### src/rtl/clock_display_driver_if.sv
// Time inputs from digitalclock and multiplexed display outputs of clock_display_driver.
// The master side supplies the time and observes the display; the driver is the slave.
interface clock_display_driver_if;
  logic [5:0] seconds;
  logic [5:0] minutes;
  logic [4:0] hours;
  logic [5:0] an;
  logic [6:0] seg;
  logic       dp;
  logic       frame_start;

  modport master (
    output seconds, minutes, hours,
    input  an, seg, dp, frame_start
  );

  modport slave (
    input  seconds, minutes, hours,
    output an, seg, dp, frame_start
  );
endinterface

### src/rtl/clock_display_driver.sv
// Six-digit multiplexed seven-segment driver for HH:MM:SS with per-frame snapshot,
// anti-ghosting guard interval, leading-zero blanking and a blinking colon.
module clock_display_driver #(
  parameter int SCAN_DIV = 1000,
  parameter int GUARD    = 1,
  parameter int BLANK_LZ = 1
) (
  input  logic                   Clk,
  input  logic                   reset,
  clock_display_driver_if.slave  bus
);

  localparam logic [15:0] P_LAST  = 16'(SCAN_DIV - 1);
  localparam logic [15:0] GUARD_W = 16'(GUARD);
  localparam logic [6:0]  SEG_BLANK = 7'b1111111;
  localparam logic [6:0]  SEG_DASH  = 7'b0111111;

  logic [15:0] p_q, p_d;
  logic [2:0]  d_q, d_d;
  logic [5:0]  s_q, s_d;
  logic [5:0]  m_q, m_d;
  logic [4:0]  h_q, h_d;

  logic [5:0]  an_q, an_d;
  logic [6:0]  seg_q, seg_d;
  logic        dp_q, dp_d;
  logic        frame_start_q, frame_start_d;

  logic        tick_s;
  logic        load_s;
  logic        guard_ok_s;

  logic [7:0]  sec_bcd_s, min_bcd_s, hr_bcd_s;
  logic        s_ok_s, m_ok_s, h_ok_s;
  logic [3:0]  digit_s;
  logic        field_ok_s;
  logic        lz_s;

  // Split 0..63 into {tens, ones} with a compare/subtract ladder; tens saturates at 6.
  function automatic logic [7:0] split_bcd(input logic [5:0] v);
    logic [3:0] tens;
    logic [3:0] ones;
    if (v >= 6'd60) begin
      tens = 4'd6; ones = 4'(v - 6'd60);
    end else if (v >= 6'd50) begin
      tens = 4'd5; ones = 4'(v - 6'd50);
    end else if (v >= 6'd40) begin
      tens = 4'd4; ones = 4'(v - 6'd40);
    end else if (v >= 6'd30) begin
      tens = 4'd3; ones = 4'(v - 6'd30);
    end else if (v >= 6'd20) begin
      tens = 4'd2; ones = 4'(v - 6'd20);
    end else if (v >= 6'd10) begin
      tens = 4'd1; ones = 4'(v - 6'd10);
    end else begin
      tens = 4'd0; ones = v[3:0];
    end
    return {tens, ones};
  endfunction

  function automatic logic [6:0] seg_code(input logic [3:0] digit);
    logic [6:0] code;
    case (digit)
      4'd0:    code = 7'b1000000;
      4'd1:    code = 7'b1111001;
      4'd2:    code = 7'b0100100;
      4'd3:    code = 7'b0110000;
      4'd4:    code = 7'b0011001;
      4'd5:    code = 7'b0010010;
      4'd6:    code = 7'b0000010;
      4'd7:    code = 7'b1111000;
      4'd8:    code = 7'b0000000;
      4'd9:    code = 7'b0010000;
      default: code = SEG_BLANK;
    endcase
    return code;
  endfunction

  assign tick_s = (p_q == P_LAST);
  assign load_s = tick_s && (d_q == 3'd5);

  // With no guard interval every slot position is lit; avoids a constant compare.
  if (GUARD == 0) begin : g_no_guard
    assign guard_ok_s = 1'b1;
  end else begin : g_guard
    assign guard_ok_s = (p_q >= GUARD_W);
  end

  // Scan state register: prescaler, digit index and the frame snapshot.
  always_ff @(posedge Clk or negedge reset) begin
    if (!reset) begin
      p_q <= 16'd0;
      d_q <= 3'd0;
      s_q <= 6'd0;
      m_q <= 6'd0;
      h_q <= 5'd0;
    end else begin
      p_q <= p_d;
      d_q <= d_d;
      s_q <= s_d;
      m_q <= m_d;
      h_q <= h_d;
    end
  end

  // Next scan state; the snapshot reloads on the edge where the digit index wraps.
  always_comb begin
    p_d = tick_s ? 16'd0 : (p_q + 16'd1);
    d_d = d_q;
    if (tick_s) begin
      d_d = (d_q == 3'd5) ? 3'd0 : (d_q + 3'd1);
    end else begin
      d_d = d_q;
    end
    if (load_s) begin
      s_d = bus.seconds;
      m_d = bus.minutes;
      h_d = bus.hours;
    end else begin
      s_d = s_q;
      m_d = m_q;
      h_d = h_q;
    end
  end

  // Decode the current slot into next-cycle display values.
  always_comb begin
    sec_bcd_s = split_bcd(s_q);
    min_bcd_s = split_bcd(m_q);
    hr_bcd_s  = split_bcd({1'b0, h_q});
    s_ok_s    = (s_q <= 6'd59);
    m_ok_s    = (m_q <= 6'd59);
    h_ok_s    = (h_q <= 5'd23);
    digit_s    = 4'd0;
    field_ok_s = 1'b0;
    lz_s       = 1'b0;
    case (d_q)
      3'd0: begin digit_s = sec_bcd_s[3:0]; field_ok_s = s_ok_s; end
      3'd1: begin digit_s = sec_bcd_s[7:4]; field_ok_s = s_ok_s; end
      3'd2: begin digit_s = min_bcd_s[3:0]; field_ok_s = m_ok_s; end
      3'd3: begin digit_s = min_bcd_s[7:4]; field_ok_s = m_ok_s; end
      3'd4: begin digit_s = hr_bcd_s[3:0];  field_ok_s = h_ok_s; end
      3'd5: begin
        digit_s    = hr_bcd_s[7:4];
        field_ok_s = h_ok_s;
        lz_s       = (BLANK_LZ != 0) && (hr_bcd_s[7:4] == 4'd0);
      end
      default: begin digit_s = 4'd0; field_ok_s = 1'b0; end
    endcase

    if (!field_ok_s) begin
      seg_d = SEG_DASH;
    end else if (lz_s) begin
      seg_d = SEG_BLANK;
    end else begin
      seg_d = seg_code(digit_s);
    end

    an_d = guard_ok_s ? ~(6'b000001 << d_q) : 6'b111111;
    // Colon sits on the minutes-ones and hours-ones slots, blinking with seconds.
    dp_d = (((d_q == 3'd2) || (d_q == 3'd4)) && !s_q[0]) ? 1'b0 : 1'b1;
    frame_start_d = load_s;
  end

  // Output register: one cycle of latency after the scan state.
  always_ff @(posedge Clk or negedge reset) begin
    if (!reset) begin
      an_q          <= 6'b111111;
      seg_q         <= 7'b1111111;
      dp_q          <= 1'b1;
      frame_start_q <= 1'b0;
    end else begin
      an_q          <= an_d;
      seg_q         <= seg_d;
      dp_q          <= dp_d;
      frame_start_q <= frame_start_d;
    end
  end

  assign bus.an          = an_q;
  assign bus.seg         = seg_q;
  assign bus.dp          = dp_q;
  assign bus.frame_start = frame_start_q;

endmodule

### src/flat_wrapper.sv
// flat-port wrapper written by rule: the top's interface ports become plain ports
module clock_display_driver_flat 
#(
  parameter int SCAN_DIV = 1000,
  parameter int GUARD    = 1,
  parameter int BLANK_LZ = 1
)
  (Clk, reset, bus_seconds, bus_minutes, bus_hours, bus_an, bus_seg, bus_dp, bus_frame_start);
  clock_display_driver_if bus_i ();
  input  logic Clk;
  input  logic reset;
  input wire logic [$bits(bus_i.seconds)-1:0] bus_seconds;
  input wire logic [$bits(bus_i.minutes)-1:0] bus_minutes;
  input wire logic [$bits(bus_i.hours)-1:0] bus_hours;
  output wire logic [$bits(bus_i.an)-1:0] bus_an;
  output wire logic [$bits(bus_i.seg)-1:0] bus_seg;
  output wire logic [$bits(bus_i.dp)-1:0] bus_dp;
  output wire logic [$bits(bus_i.frame_start)-1:0] bus_frame_start;
  assign bus_i.seconds = bus_seconds;
  assign bus_i.minutes = bus_minutes;
  assign bus_i.hours = bus_hours;
  assign bus_an = bus_i.an;
  assign bus_seg = bus_i.seg;
  assign bus_dp = bus_i.dp;
  assign bus_frame_start = bus_i.frame_start;
  clock_display_driver #(.SCAN_DIV(SCAN_DIV), .GUARD(GUARD), .BLANK_LZ(BLANK_LZ)) u_core (.Clk(Clk), .reset(reset), .bus(bus_i));
endmodule
### config.mk
export PLATFORM = asap7
export DESIGN_NAME = clock_display_driver_flat
export DESIGN_NICKNAME = d
export VERILOG_FILES = /design/src/rtl/clock_display_driver_if.sv /design/src/rtl/clock_display_driver.sv /design/src/flat_wrapper.sv
export SDC_FILE = /design/constraint.sdc
export NUM_CORES = 1
export LEC_CHECK = 0
export BUFFER_PORTS_ARGS = -buffer_cell BUFx4_ASAP7_75t_R
export CORE_UTILIZATION = 35
export CORNER = TC
export DETAILED_ROUTE_END_ITERATION = 12
export HOLD_SLACK_MARGIN = 10.0
export PLACE_DENSITY_LB_ADDON = 0.12
export RECOVER_POWER = 25
export SKIP_CTS_REPAIR_TIMING = 1
export SLEW_MARGIN = 25
export SYNTH_ARGS = -nofsm -noshare
export SYNTH_HDL_FRONTEND = slang
export SYNTH_SLANG_ARGS = --single-unit
### constraint.sdc
# times in ps, capacitances in fF
create_clock -name Clk -period 1020 [get_ports Clk]
set_input_delay 51 -clock Clk [delete_from_list [all_inputs] [get_ports Clk]]
set_output_delay 51 -clock Clk [all_outputs]
set_load 5 [all_outputs]
==> results of run 1 <==
cell usage after synthesis (2+ instances only):
master        n  area (µm²)
AND2x2       14        1.22
AND3x1       17        1.49
AND4x1        3       0.306
AND5x1        2       0.233
AO21x1        9       0.787
AO221x2       2       0.321
AO32x1        7       0.816
AOI21x1       3       0.350
BUFx2        10       0.729
BUFx3         3       0.262
BUFx6f        4       0.583
DFFASRHQNx1  51        19.3
INVx1        36        1.57
INVx2         3       0.175
MAJx2         5       0.656
NAND2x1      25        2.19
NOR2x1       10       0.875
OA211x2      11        1.28
OA21x2       26        2.65
OAI21x1       8       0.933
OAI22x1       2       0.292
OR2x2         7       0.612
OR3x1        33        2.89
OR4x1         9       0.919
XNOR2x1       3       0.525
XNOR2x2       3       0.481
XOR2x2       10        1.60
through the flow:
stage          area [µm²]   util  std cells
2_1_floorplan        47.7      -        377
3_3_place_gp         51.9  0.414        475
6_report             53.1  0.423        484
5_1_grt              53.1  0.423        484
4_1_cts              53.1  0.423        483
3_5_place_dp         51.9  0.414        475
sequential cells by signal, indices dropped and copies added (netlist names):
name / flops
u_core.bus.dp: 1
u_core.bus.seg: 7
u_core.h_q: 5
u_core.bus.frame_start: 1
u_core.p_q: 16
u_core.s_q: 6
u_core.m_q: 6
u_core.d_q: 3
u_core.bus.an: 6
critical path: stages, from the launching register on:
cell,delay (ps)
DFFASRHQNx1,88
INVx1,33
OR3x1,65
INVx1,30
AND3x1,23
OR3x1,34
AOI221x1,42
XNOR2x1,38
AO221x2,37
cells by family (layout without fill, tap and decap cells):
family	count (synthesis)	in the layout	synth area share
buf+inv	58	83	0.0765
xor+xnor	16	16	0.0573
flops	51	51	0.424
compound gates	73	73	0.181
fa+ha+maj	5	5	0.0144
simple gates	123	123	0.245
other cells	1	51	0.000960
power groups by stage:
stage / registers, mW / logic (mW) / clock network [mW]
floorplan: 0.0365 / 0.00124 / 0
global placement: 0.0365 / 0.00440 / 0
detailed placement: 0.0365 / 0.00442 / 0
CTS: 0.0352 / 0.00442 / 0.0365
global route: 0.0352 / 0.00482 / 0.0383
finish: 0.0352 / 0.00440 / 0.0355
worst max-delay path by stage:
stage,slack [ps],end,cells past startpoint
after CTS,609,u_core.bus.seg[3],8
after detailed placement,614,u_core.bus.seg[3],8
after floorplan,665,u_core.bus.seg[3],8
final,611,u_core.bus.seg[3],8
after global placement,624,u_core.bus.seg[3],8
after global routing,588,u_core.bus.seg[3],8
layer usage:
metal  GRT usage  up-vias  share of wire
M7             0        -              0
M2         0.138     1788           0.43
M6             0        0              0
M4        0.0232       20          0.060
M1             -     1217              -
M3         0.115      110           0.48
M5        0.0170        0          0.027
area by class of cell:
type | instances | area [µm²]
fillers | 675 | 72.4
repair buffers | 34 | 3.41
clock inverters | 2 | 0.437
tie cells | 51 | 2.23
flip-flops and latches | 51 | 19.3
inverters | 41 | 1.91
multi-input cells | 217 | 22.7
well taps | 82 | 2.39
clock buffers | 6 | 0.714
==> impl_metrics.yaml, run 1 <==
outcome:
  outcome: "complete, no violations"
die:
  io_pins: 34
  fp.dieArea_um2: 180
  start_util: 0.363
  row_count: 41
  die_w_um: 13.4
  coreArea_um2: 126
  die-height_um: 13.4
clock_tree:
  cts_tree: "done"
  insertion_delay_ps: 61
  clock-sinks: 51
  cts.path.max_buffers: 2
  clk_pin_slew_worst_paths_ps: 30
  root_buffer: "BUFx4"
  numCtsBuffers: 5
  htreeDepth: 2
global_route:
  grt_overflow: 0
  grt_max_degree: 52
  grt_pass1_wl_mm: 1.38
  grt_pass1_vias: 2866
  grt_usage: 0.0597
run:
  cap_viol_max_count: 0
synthesis:
  syn_avg_cell_area_um2: 0.139
  ys_ff_latch: 51
  synthFlopType: "DFFASRHQNx1"
  synth_cell_types: 38
  yosys_warnings: 1
  synth_area_um2: 45.5
  ys_seq_area_frac: 0.424
  synthArstFlopShare: 1.00
  netlist_instances: 327
drt:
  wl_per_cell_um: 1.71
  drc: 0
  route.antenna.remaining_nets: 0
  vias: 3135
  m2_length_um: 357
  viasPerCell: 6.48
  drt_first_pass_iters: 4
  wl_um: 828
  wl_m3_um: 397
  dr_wl_m4_um: 50
  first_iter_violations: 92
setup_path:
  start_kind: "register"
  arrival_ps: 452
  critPathKind: "register to register"
  reg2reg_to: "u_core.bus.seg[3]"
  reg2reg_depth: 8
  path_max_fanout: 16
  r2r_start: "u_core.d_q[1]"
  critPathLaunch: "u_core.d_q[1]"
  required_ps: 1063
  worstSetupEndpointType: "register"
  ff2ff_setup_slack_ps: 611
sta:
  worstMarginPinSlew_ps: 252
  maxSlewViolCount: 0
  setup_viol_count_final: 0
  skew_ps: 5.15
  rsz0062_at_grt: "false"
  setup_slack_ps: 611
  finalHoldViolations: 0
  layout_min_cycle_time_ps: 409
  min_period_over_period: 0.401
  fin_tns_setup_ps: 0
  hold_ws_ps: 15.7
  slew_headroom: 0.213
  fmax_mhz: 2440
power_and_ir_drop:
  combPwrFrac: 0.059
  internal_power_mw: 0.0513
  p_clk_frac: 0.472
  power.net_switching_mw: 0.0238
  total_power_mw: 0.0751
  total_leakage_power_nw: 46.4
  powerDensity_nw_per_um2: 1410
  irDropWorstVdd_v: 0.000631
  switching_share: 0.317
  seqPwrFrac: 0.469
finish:
  antenna_cells: 0
  nNetsFinal: 420
  layout_common_cells: "DFFASRHQNx1 (51), TIEHIx1 (51), BUFx4 (37)"
  syn2layout_area_growth_pct: 16.6
  drive_gt1_frac: 0.318
placed_design:
  hpwl_um: 622
  dp_slack_ps: 614
  io_buffers: 33
  gp_congestion: 0.548
worst_hold_path:
  hold_depth: 2
  min_from: "bus_hours[3]"
  hold_class: "primary input to register"
  whs_endpoint: "u_core.h_q[3]"
Power figures use the tool's default switching activity.
==> run 2, diff against run 1 <==
- ABC_AREA: unset -> 1
- clock period: 1020 -> 370 ps (I/O delays scaled with it)
==> impl_metrics.yaml, run 2 <==
outcome:
  outcome: "complete, no violations"
setup_path:
  critPathKind: "register to register"
  path_max_fanout: 9
  r2r_start: "u_core.d_q[1]"
  arrival_ps: 394
  endpoint: "u_core.bus.seg[3]"
  reg2reg_depth: 11
  critPathLaunch: "u_core.d_q[1]"
  start_kind: "register"
  worstSetupEndpointType: "register"
  ff2ff_setup_slack_ps: 18
  reg2reg_to: "u_core.bus.seg[3]"
  required_ps: 412
placed_design:
  gp_congestion: 0.534
  place_inst: 576
  io_buffers: 33
  hpwl_um: 687
  dp_slack_ps: 20.2
synthesis:
  synthTopCellsByCount: "INVx1 (68), NOR2x1 (53), DFFASRHQNx1 (51), NAND2x1 (41), AO21x1 (32)"
  synth_largest_area_cell: "DFFASRHQNx1"
  syn_avg_cell_area_um2: 0.125
  yosys_warnings: 1
  synthFlopType: "DFFASRHQNx1"
  yosysMostFrequentCell: "INVx1"
  synth_cell_types: 35
  yosysTopAreaCellShare: 0.374
  synthArstFlopShare: 1.00
  ys_ff_latch: 51
  netlist_instances: 413
  synth_area_um2: 51.7
  synthTopCellsByArea: "DFFASRHQNx1 (37%), NOR2x1 (9.0%), NAND2x1 (6.9%)"
  ys_seq_area_frac: 0.374
die:
  coreArea_um2: 144
  fp.dieArea_um2: 200
  die-height_um: 14.2
  die_w_um: 14.2
  row_count: 44
  start_util: 0.360
  io_pins: 34
power_and_ir_drop:
  p_clk_frac: 0.423
  total_power_mw: 0.201
  combPwrFrac: 0.093
  switching_share: 0.316
  irDropWorstVdd_v: 0.00151
  total_leakage_power_nw: 58.4
  internal_power_mw: 0.137
  powerDensity_nw_per_um2: 3180
  seqPwrFrac: 0.484
  power.net_switching_mw: 0.0634
clock_tree:
  cts.path.max_buffers: 2
  clk_pin_slew_worst_paths_ps: 30
  root_buffer: "BUFx4"
  cts_tree: "done"
  insertion_delay_ps: 61
  htreeDepth: 2
  clock-sinks: 51
  numCtsBuffers: 5
drt:
  m2_length_um: 411
  wl_per_cell_um: 1.40
  route.antenna.remaining_nets: 0
  drc: 0
  vias: 3546
  first_iter_violations: 57
  viasPerCell: 5.65
  dr_wl_m4_um: 50
  wl_m3_um: 394
  routed.top_layer: "M5"
  wl_um: 880
  drt_first_pass_iters: 3
finish:
  post-route-util: 0.440
  largest-register: "u_core.p_q"
  drive_gt1_frac: 0.283
  layout_commonest_cell: "INVx1"
  syn2layout_area_growth_pct: 22.2
  final_cells: 628
  nNetsFinal: 558
  antenna_cells: 0
  layout_common_cells: "INVx1 (68), NOR2x1 (53), DFFASRHQNx1 (51), TIEHIx1 (51), BUFx2 (43)"
  largest_reg_flops: 16
sta:
  finalHoldViolations: 0
  min_period_over_period: 0.953
  layout_min_cycle_time_ps: 352
  maxSlewViolCount: 0
  skew_ps: 5.01
  setup_slack_ps: 17.5
  fmax_mhz: 2840
  slew_headroom: 0.442
  worstMarginPinSlew_ps: 178
  rsz0062_at_grt: "false"
  fin_tns_setup_ps: 0
  setup_viol_count_final: 0
global_route:
  grt_pass1_wl_mm: 1.46
  grt_overflow: 0
  grt_pass1_vias: 3104
  grt_usage: 0.0567
  grt_max_degree: 52
worst_hold_path:
  hold_class: "primary input to register"
run:
  cap_viol_max_count: 0
run 2: changes by cell type after synthesis, sizes merged, moves of 17 or more:
| cell | delta |
|---|---|
| OR3 | -27 |
| NAND2 | +19 |
| NOR2 | +45 |
| OAI21 | +17 |
| AOI21 | +22 |
| AO21 | +23 |
| INV | +35 |
run 2: layout make-up:
class                           count  area (µm²)
Clock buffer                        6       0.583
Multi-Input combinational cell    266        27.1
Fill cell                         784        80.5
Inverter                           76        3.46
Timing Repair Buffer               88        7.73
Tie cell                           51        2.23
Sequential cell                    51        19.3
Tap cell                           88        2.57
Clock inverter                      2       0.204
run 2: metrics by stage:
stage                     hold slack (ps)  cell area (µm²)
after floorplan                     -8.17             53.9
after global placement               49.4             59.1
after detailed placement             49.8             59.1
after CTS                           -22.6             59.9
after global routing                 10.3             63.2
final                                14.3             63.2
run 2: metal layers:
| layer | track usage | up-vias |
|---|---|---|
| M1 | - | 1504 |
| M2 | 0.140 | 1938 |
| M3 | 0.101 | 87 |
| M4 | 0.0189 | 17 |
| M5 | 0.0200 | 0 |
| M6 | 0 | 0 |
| M7 | 0 | - |
run 2: critical path, cell delays in order, from the launching register on:
cell and delay, ps:
DFFASRHQNx1 93, INVx2 21, AND3x1 43, INVx1 27
NOR2x1 14, OR3x1 18, NOR2x1 16, NAND3x2 30
OAI21x1 21, NAND2x1 21, NOR2x1 14, OAI21x1 12
run 2: logic make-up (layout without fill, tap and decap cells):
family | Yosys count | in the layout | synth area share
other | 1 | 51 | 0.000846
xor gates and xnor gates | 11 | 11 | 0.0341
buffers and inverters | 95 | 172 | 0.101
and+or+nand+nor | 152 | 152 | 0.276
DFF | 51 | 51 | 0.374
AOI/OAI and AO/OA | 103 | 103 | 0.214
run 2: power by group through the flow:
stage          clock network, mW  logic, mW  registers [mW]
3_5_place_dp                   0     0.0120           0.101
5_1_grt                   0.0931     0.0200          0.0970
2_1_floorplan                  0    0.00337           0.101
4_1_cts                   0.0888     0.0120          0.0971
6_report                  0.0850     0.0186          0.0971
3_3_place_gp                   0     0.0120           0.101
run 2: worst min path at each step:
stage | endpoint | from | cells past startpoint | slack, ps
after global routing | u_core.m_q[0] | bus_minutes[0] | 4 | 10
after CTS | u_core.h_q[0] | bus_hours[0] | 2 | -23
after global placement | u_core.p_q[12] | reset | 1 | 49
after floorplan | u_core.bus.an[0] | reset | 0 | -8
final | u_core.m_q[0] | bus_minutes[0] | 4 | 14
after detailed placement | u_core.p_q[12] | reset | 1 | 50
==> run 3, diff against run 2 <==
==> constraint.sdc (replaced) <==
# times in ps, capacitances in fF
create_clock -name Clk -period 370 [get_ports Clk]
set_input_delay 37 -clock Clk [delete_from_list [all_inputs] [get_ports Clk]]
set_output_delay 37 -clock Clk [all_outputs]
set_load 5 [all_outputs]
==> impl_metrics.yaml, run 3 (synthesized netlist as in run 2, its figures left out) <==
outcome:
  outcome: "complete, no violations"
sta:
  worstMarginPinSlew_ps: 262
  layout_min_cycle_time_ps: 353
  hold_ws_ps: 15.6
  rsz0062_at_grt: "false"
  maxSlewViolCount: 0
  slew_headroom: 0.181
  finalHoldViolations: 0
  skew_ps: 5.02
  min_period_over_period: 0.953
  setup_slack_ps: 17.5
  setup_viol_count_final: 0
  fmax_mhz: 2840
  fin_tns_setup_ps: 0
setup_path:
  critical_path_buf_inv_count: 2
  cpMostUsedCell: "NOR2x1"
  required_ps: 412
  worstSetupEndpointType: "register"
  path_max_fanout: 9
  cp_top_family: "simple AND/OR/NAND/NOR gates"
  crit_slowest_cell: "DFFASRHQNx1"
  critPathKind: "register to register"
  path_cells: "INVx2 -> AND3x1 -> INVx1 -> NOR2x1 -> OR3x1 -> NOR2x1 -> NAND3x2 -> OAI21x1 -> NAND2x1 -> NOR2x1 -> OAI21x1"
  arrival_ps: 395
  r2r_start: "u_core.d_q[1]"
  critical_path.max_stage_delay_ps: 93
  critPathLaunch: "u_core.d_q[1]"
  start_kind: "register"
finish:
  syn2layout_area_growth_pct: 18.9
  largest_reg_flops: 16
  largest-register: "u_core.p_q"
  layout_common_cells: "INVx1 (68), NOR2x1 (53), DFFASRHQNx1 (51), TIEHIx1 (51), NAND2x1 (41)"
  nFillCells: 765
  nNetsFinal: 535
  drive_gt1_frac: 0.251
  layout_commonest_cell: "INVx1"
  antenna_cells: 0
  post-route-util: 0.428
die:
  start_util: 0.360
  row_count: 44
  die_w_um: 14.2
  fp.dieArea_um2: 200
  coreArea_um2: 144
  die-height_um: 14.2
  io_pins: 34
global_route:
  grt_usage: 0.0567
  grt_pass1_vias: 3104
  grt_overflow: 0
  grt_pass1_wl_mm: 1.46
  grt_max_degree: 52
drt:
  drt_first_pass_iters: 3
  vias: 3429
  viasPerCell: 5.67
  m2_length_um: 407
  first_iter_violations: 58
  route.antenna.remaining_nets: 0
  wl_per_cell_um: 1.42
  wl_um: 861
  wl_m3_um: 387
  drc: 0
  dr_wl_m4_um: 44
placed_design:
  io_buffers: 33
  dp_slack_ps: 20.2
  hpwl_um: 687
  gp_congestion: 0.534
run:
  cap_viol_max_count: 0
power_and_ir_drop:
  total_power_mw: 0.197
  irDropWorstVdd_v: 0.00150
  powerDensity_nw_per_um2: 3210
  total_leakage_power_nw: 56.6
clock_tree:
  clk_pin_slew_worst_paths_ps: 30
  root_buffer: "BUFx4"
  cts.path.max_buffers: 2
  htreeDepth: 2
  numCtsBuffers: 5
  insertion_delay_ps: 61
  clock-sinks: 51
  cts_tree: "done"
worst_hold_path:
  min_from: "bus_hours[1]"
  hold_class: "primary input to register"
[run 3: worst min-delay path, stage by stage]
cell and delay (ps):
BUFx2 15, BUFx4 24, AO21x1 20
[run 3: power breakdown]
part,internal [mW],leakage (nW),switching (mW)
sequential,0.0971,7.84,0
combinational,0.00667,47.9,0.00830
clock,0.0308,0.921,0.0545
[run 3: final timing paths]
path                                endpoint  slack (ps)  cells after the start
max                        u_core.bus.seg[3]          17                     11
max reg2reg                u_core.bus.seg[3]          17                     11
min in group asynchronous     u_core.p_q[13]          32                      2
min                            u_core.h_q[1]          16                      3
max in group asynchronous  u_core.bus.seg[4]         219                      2
min reg2reg                    u_core.p_q[0]          56                      0
[run 3: metal layers]
layer	global-route usage	part of all wire
M7	0	0
M6	0	0
M5	0.0200	0.026
M4	0.0189	0.051
M3	0.101	0.45
M2	0.140	0.47
[run 3: layout make-up]
cell class | count | area [µm²] | area share
multi-input combinational | 266 | 27.1 | 0.440
sequential | 51 | 19.3 | 0.314
timing repair buffer | 65 | 6.05 | 0.0984
inverter | 76 | 3.46 | 0.0562
tap | 88 | 2.57 | 0.0417
tie | 51 | 2.23 | 0.0363
clock buffer | 6 | 0.583 | 0.00948
clock inverter | 2 | 0.204 | 0.00332
[run 3: metrics by stage]
step	cells	area, µm²
after floorplan	463	53.9
after global placement	576	59.1
after detailed placement	576	59.1
after CTS	584	59.9
after global routing	605	61.5
final	605	61.5
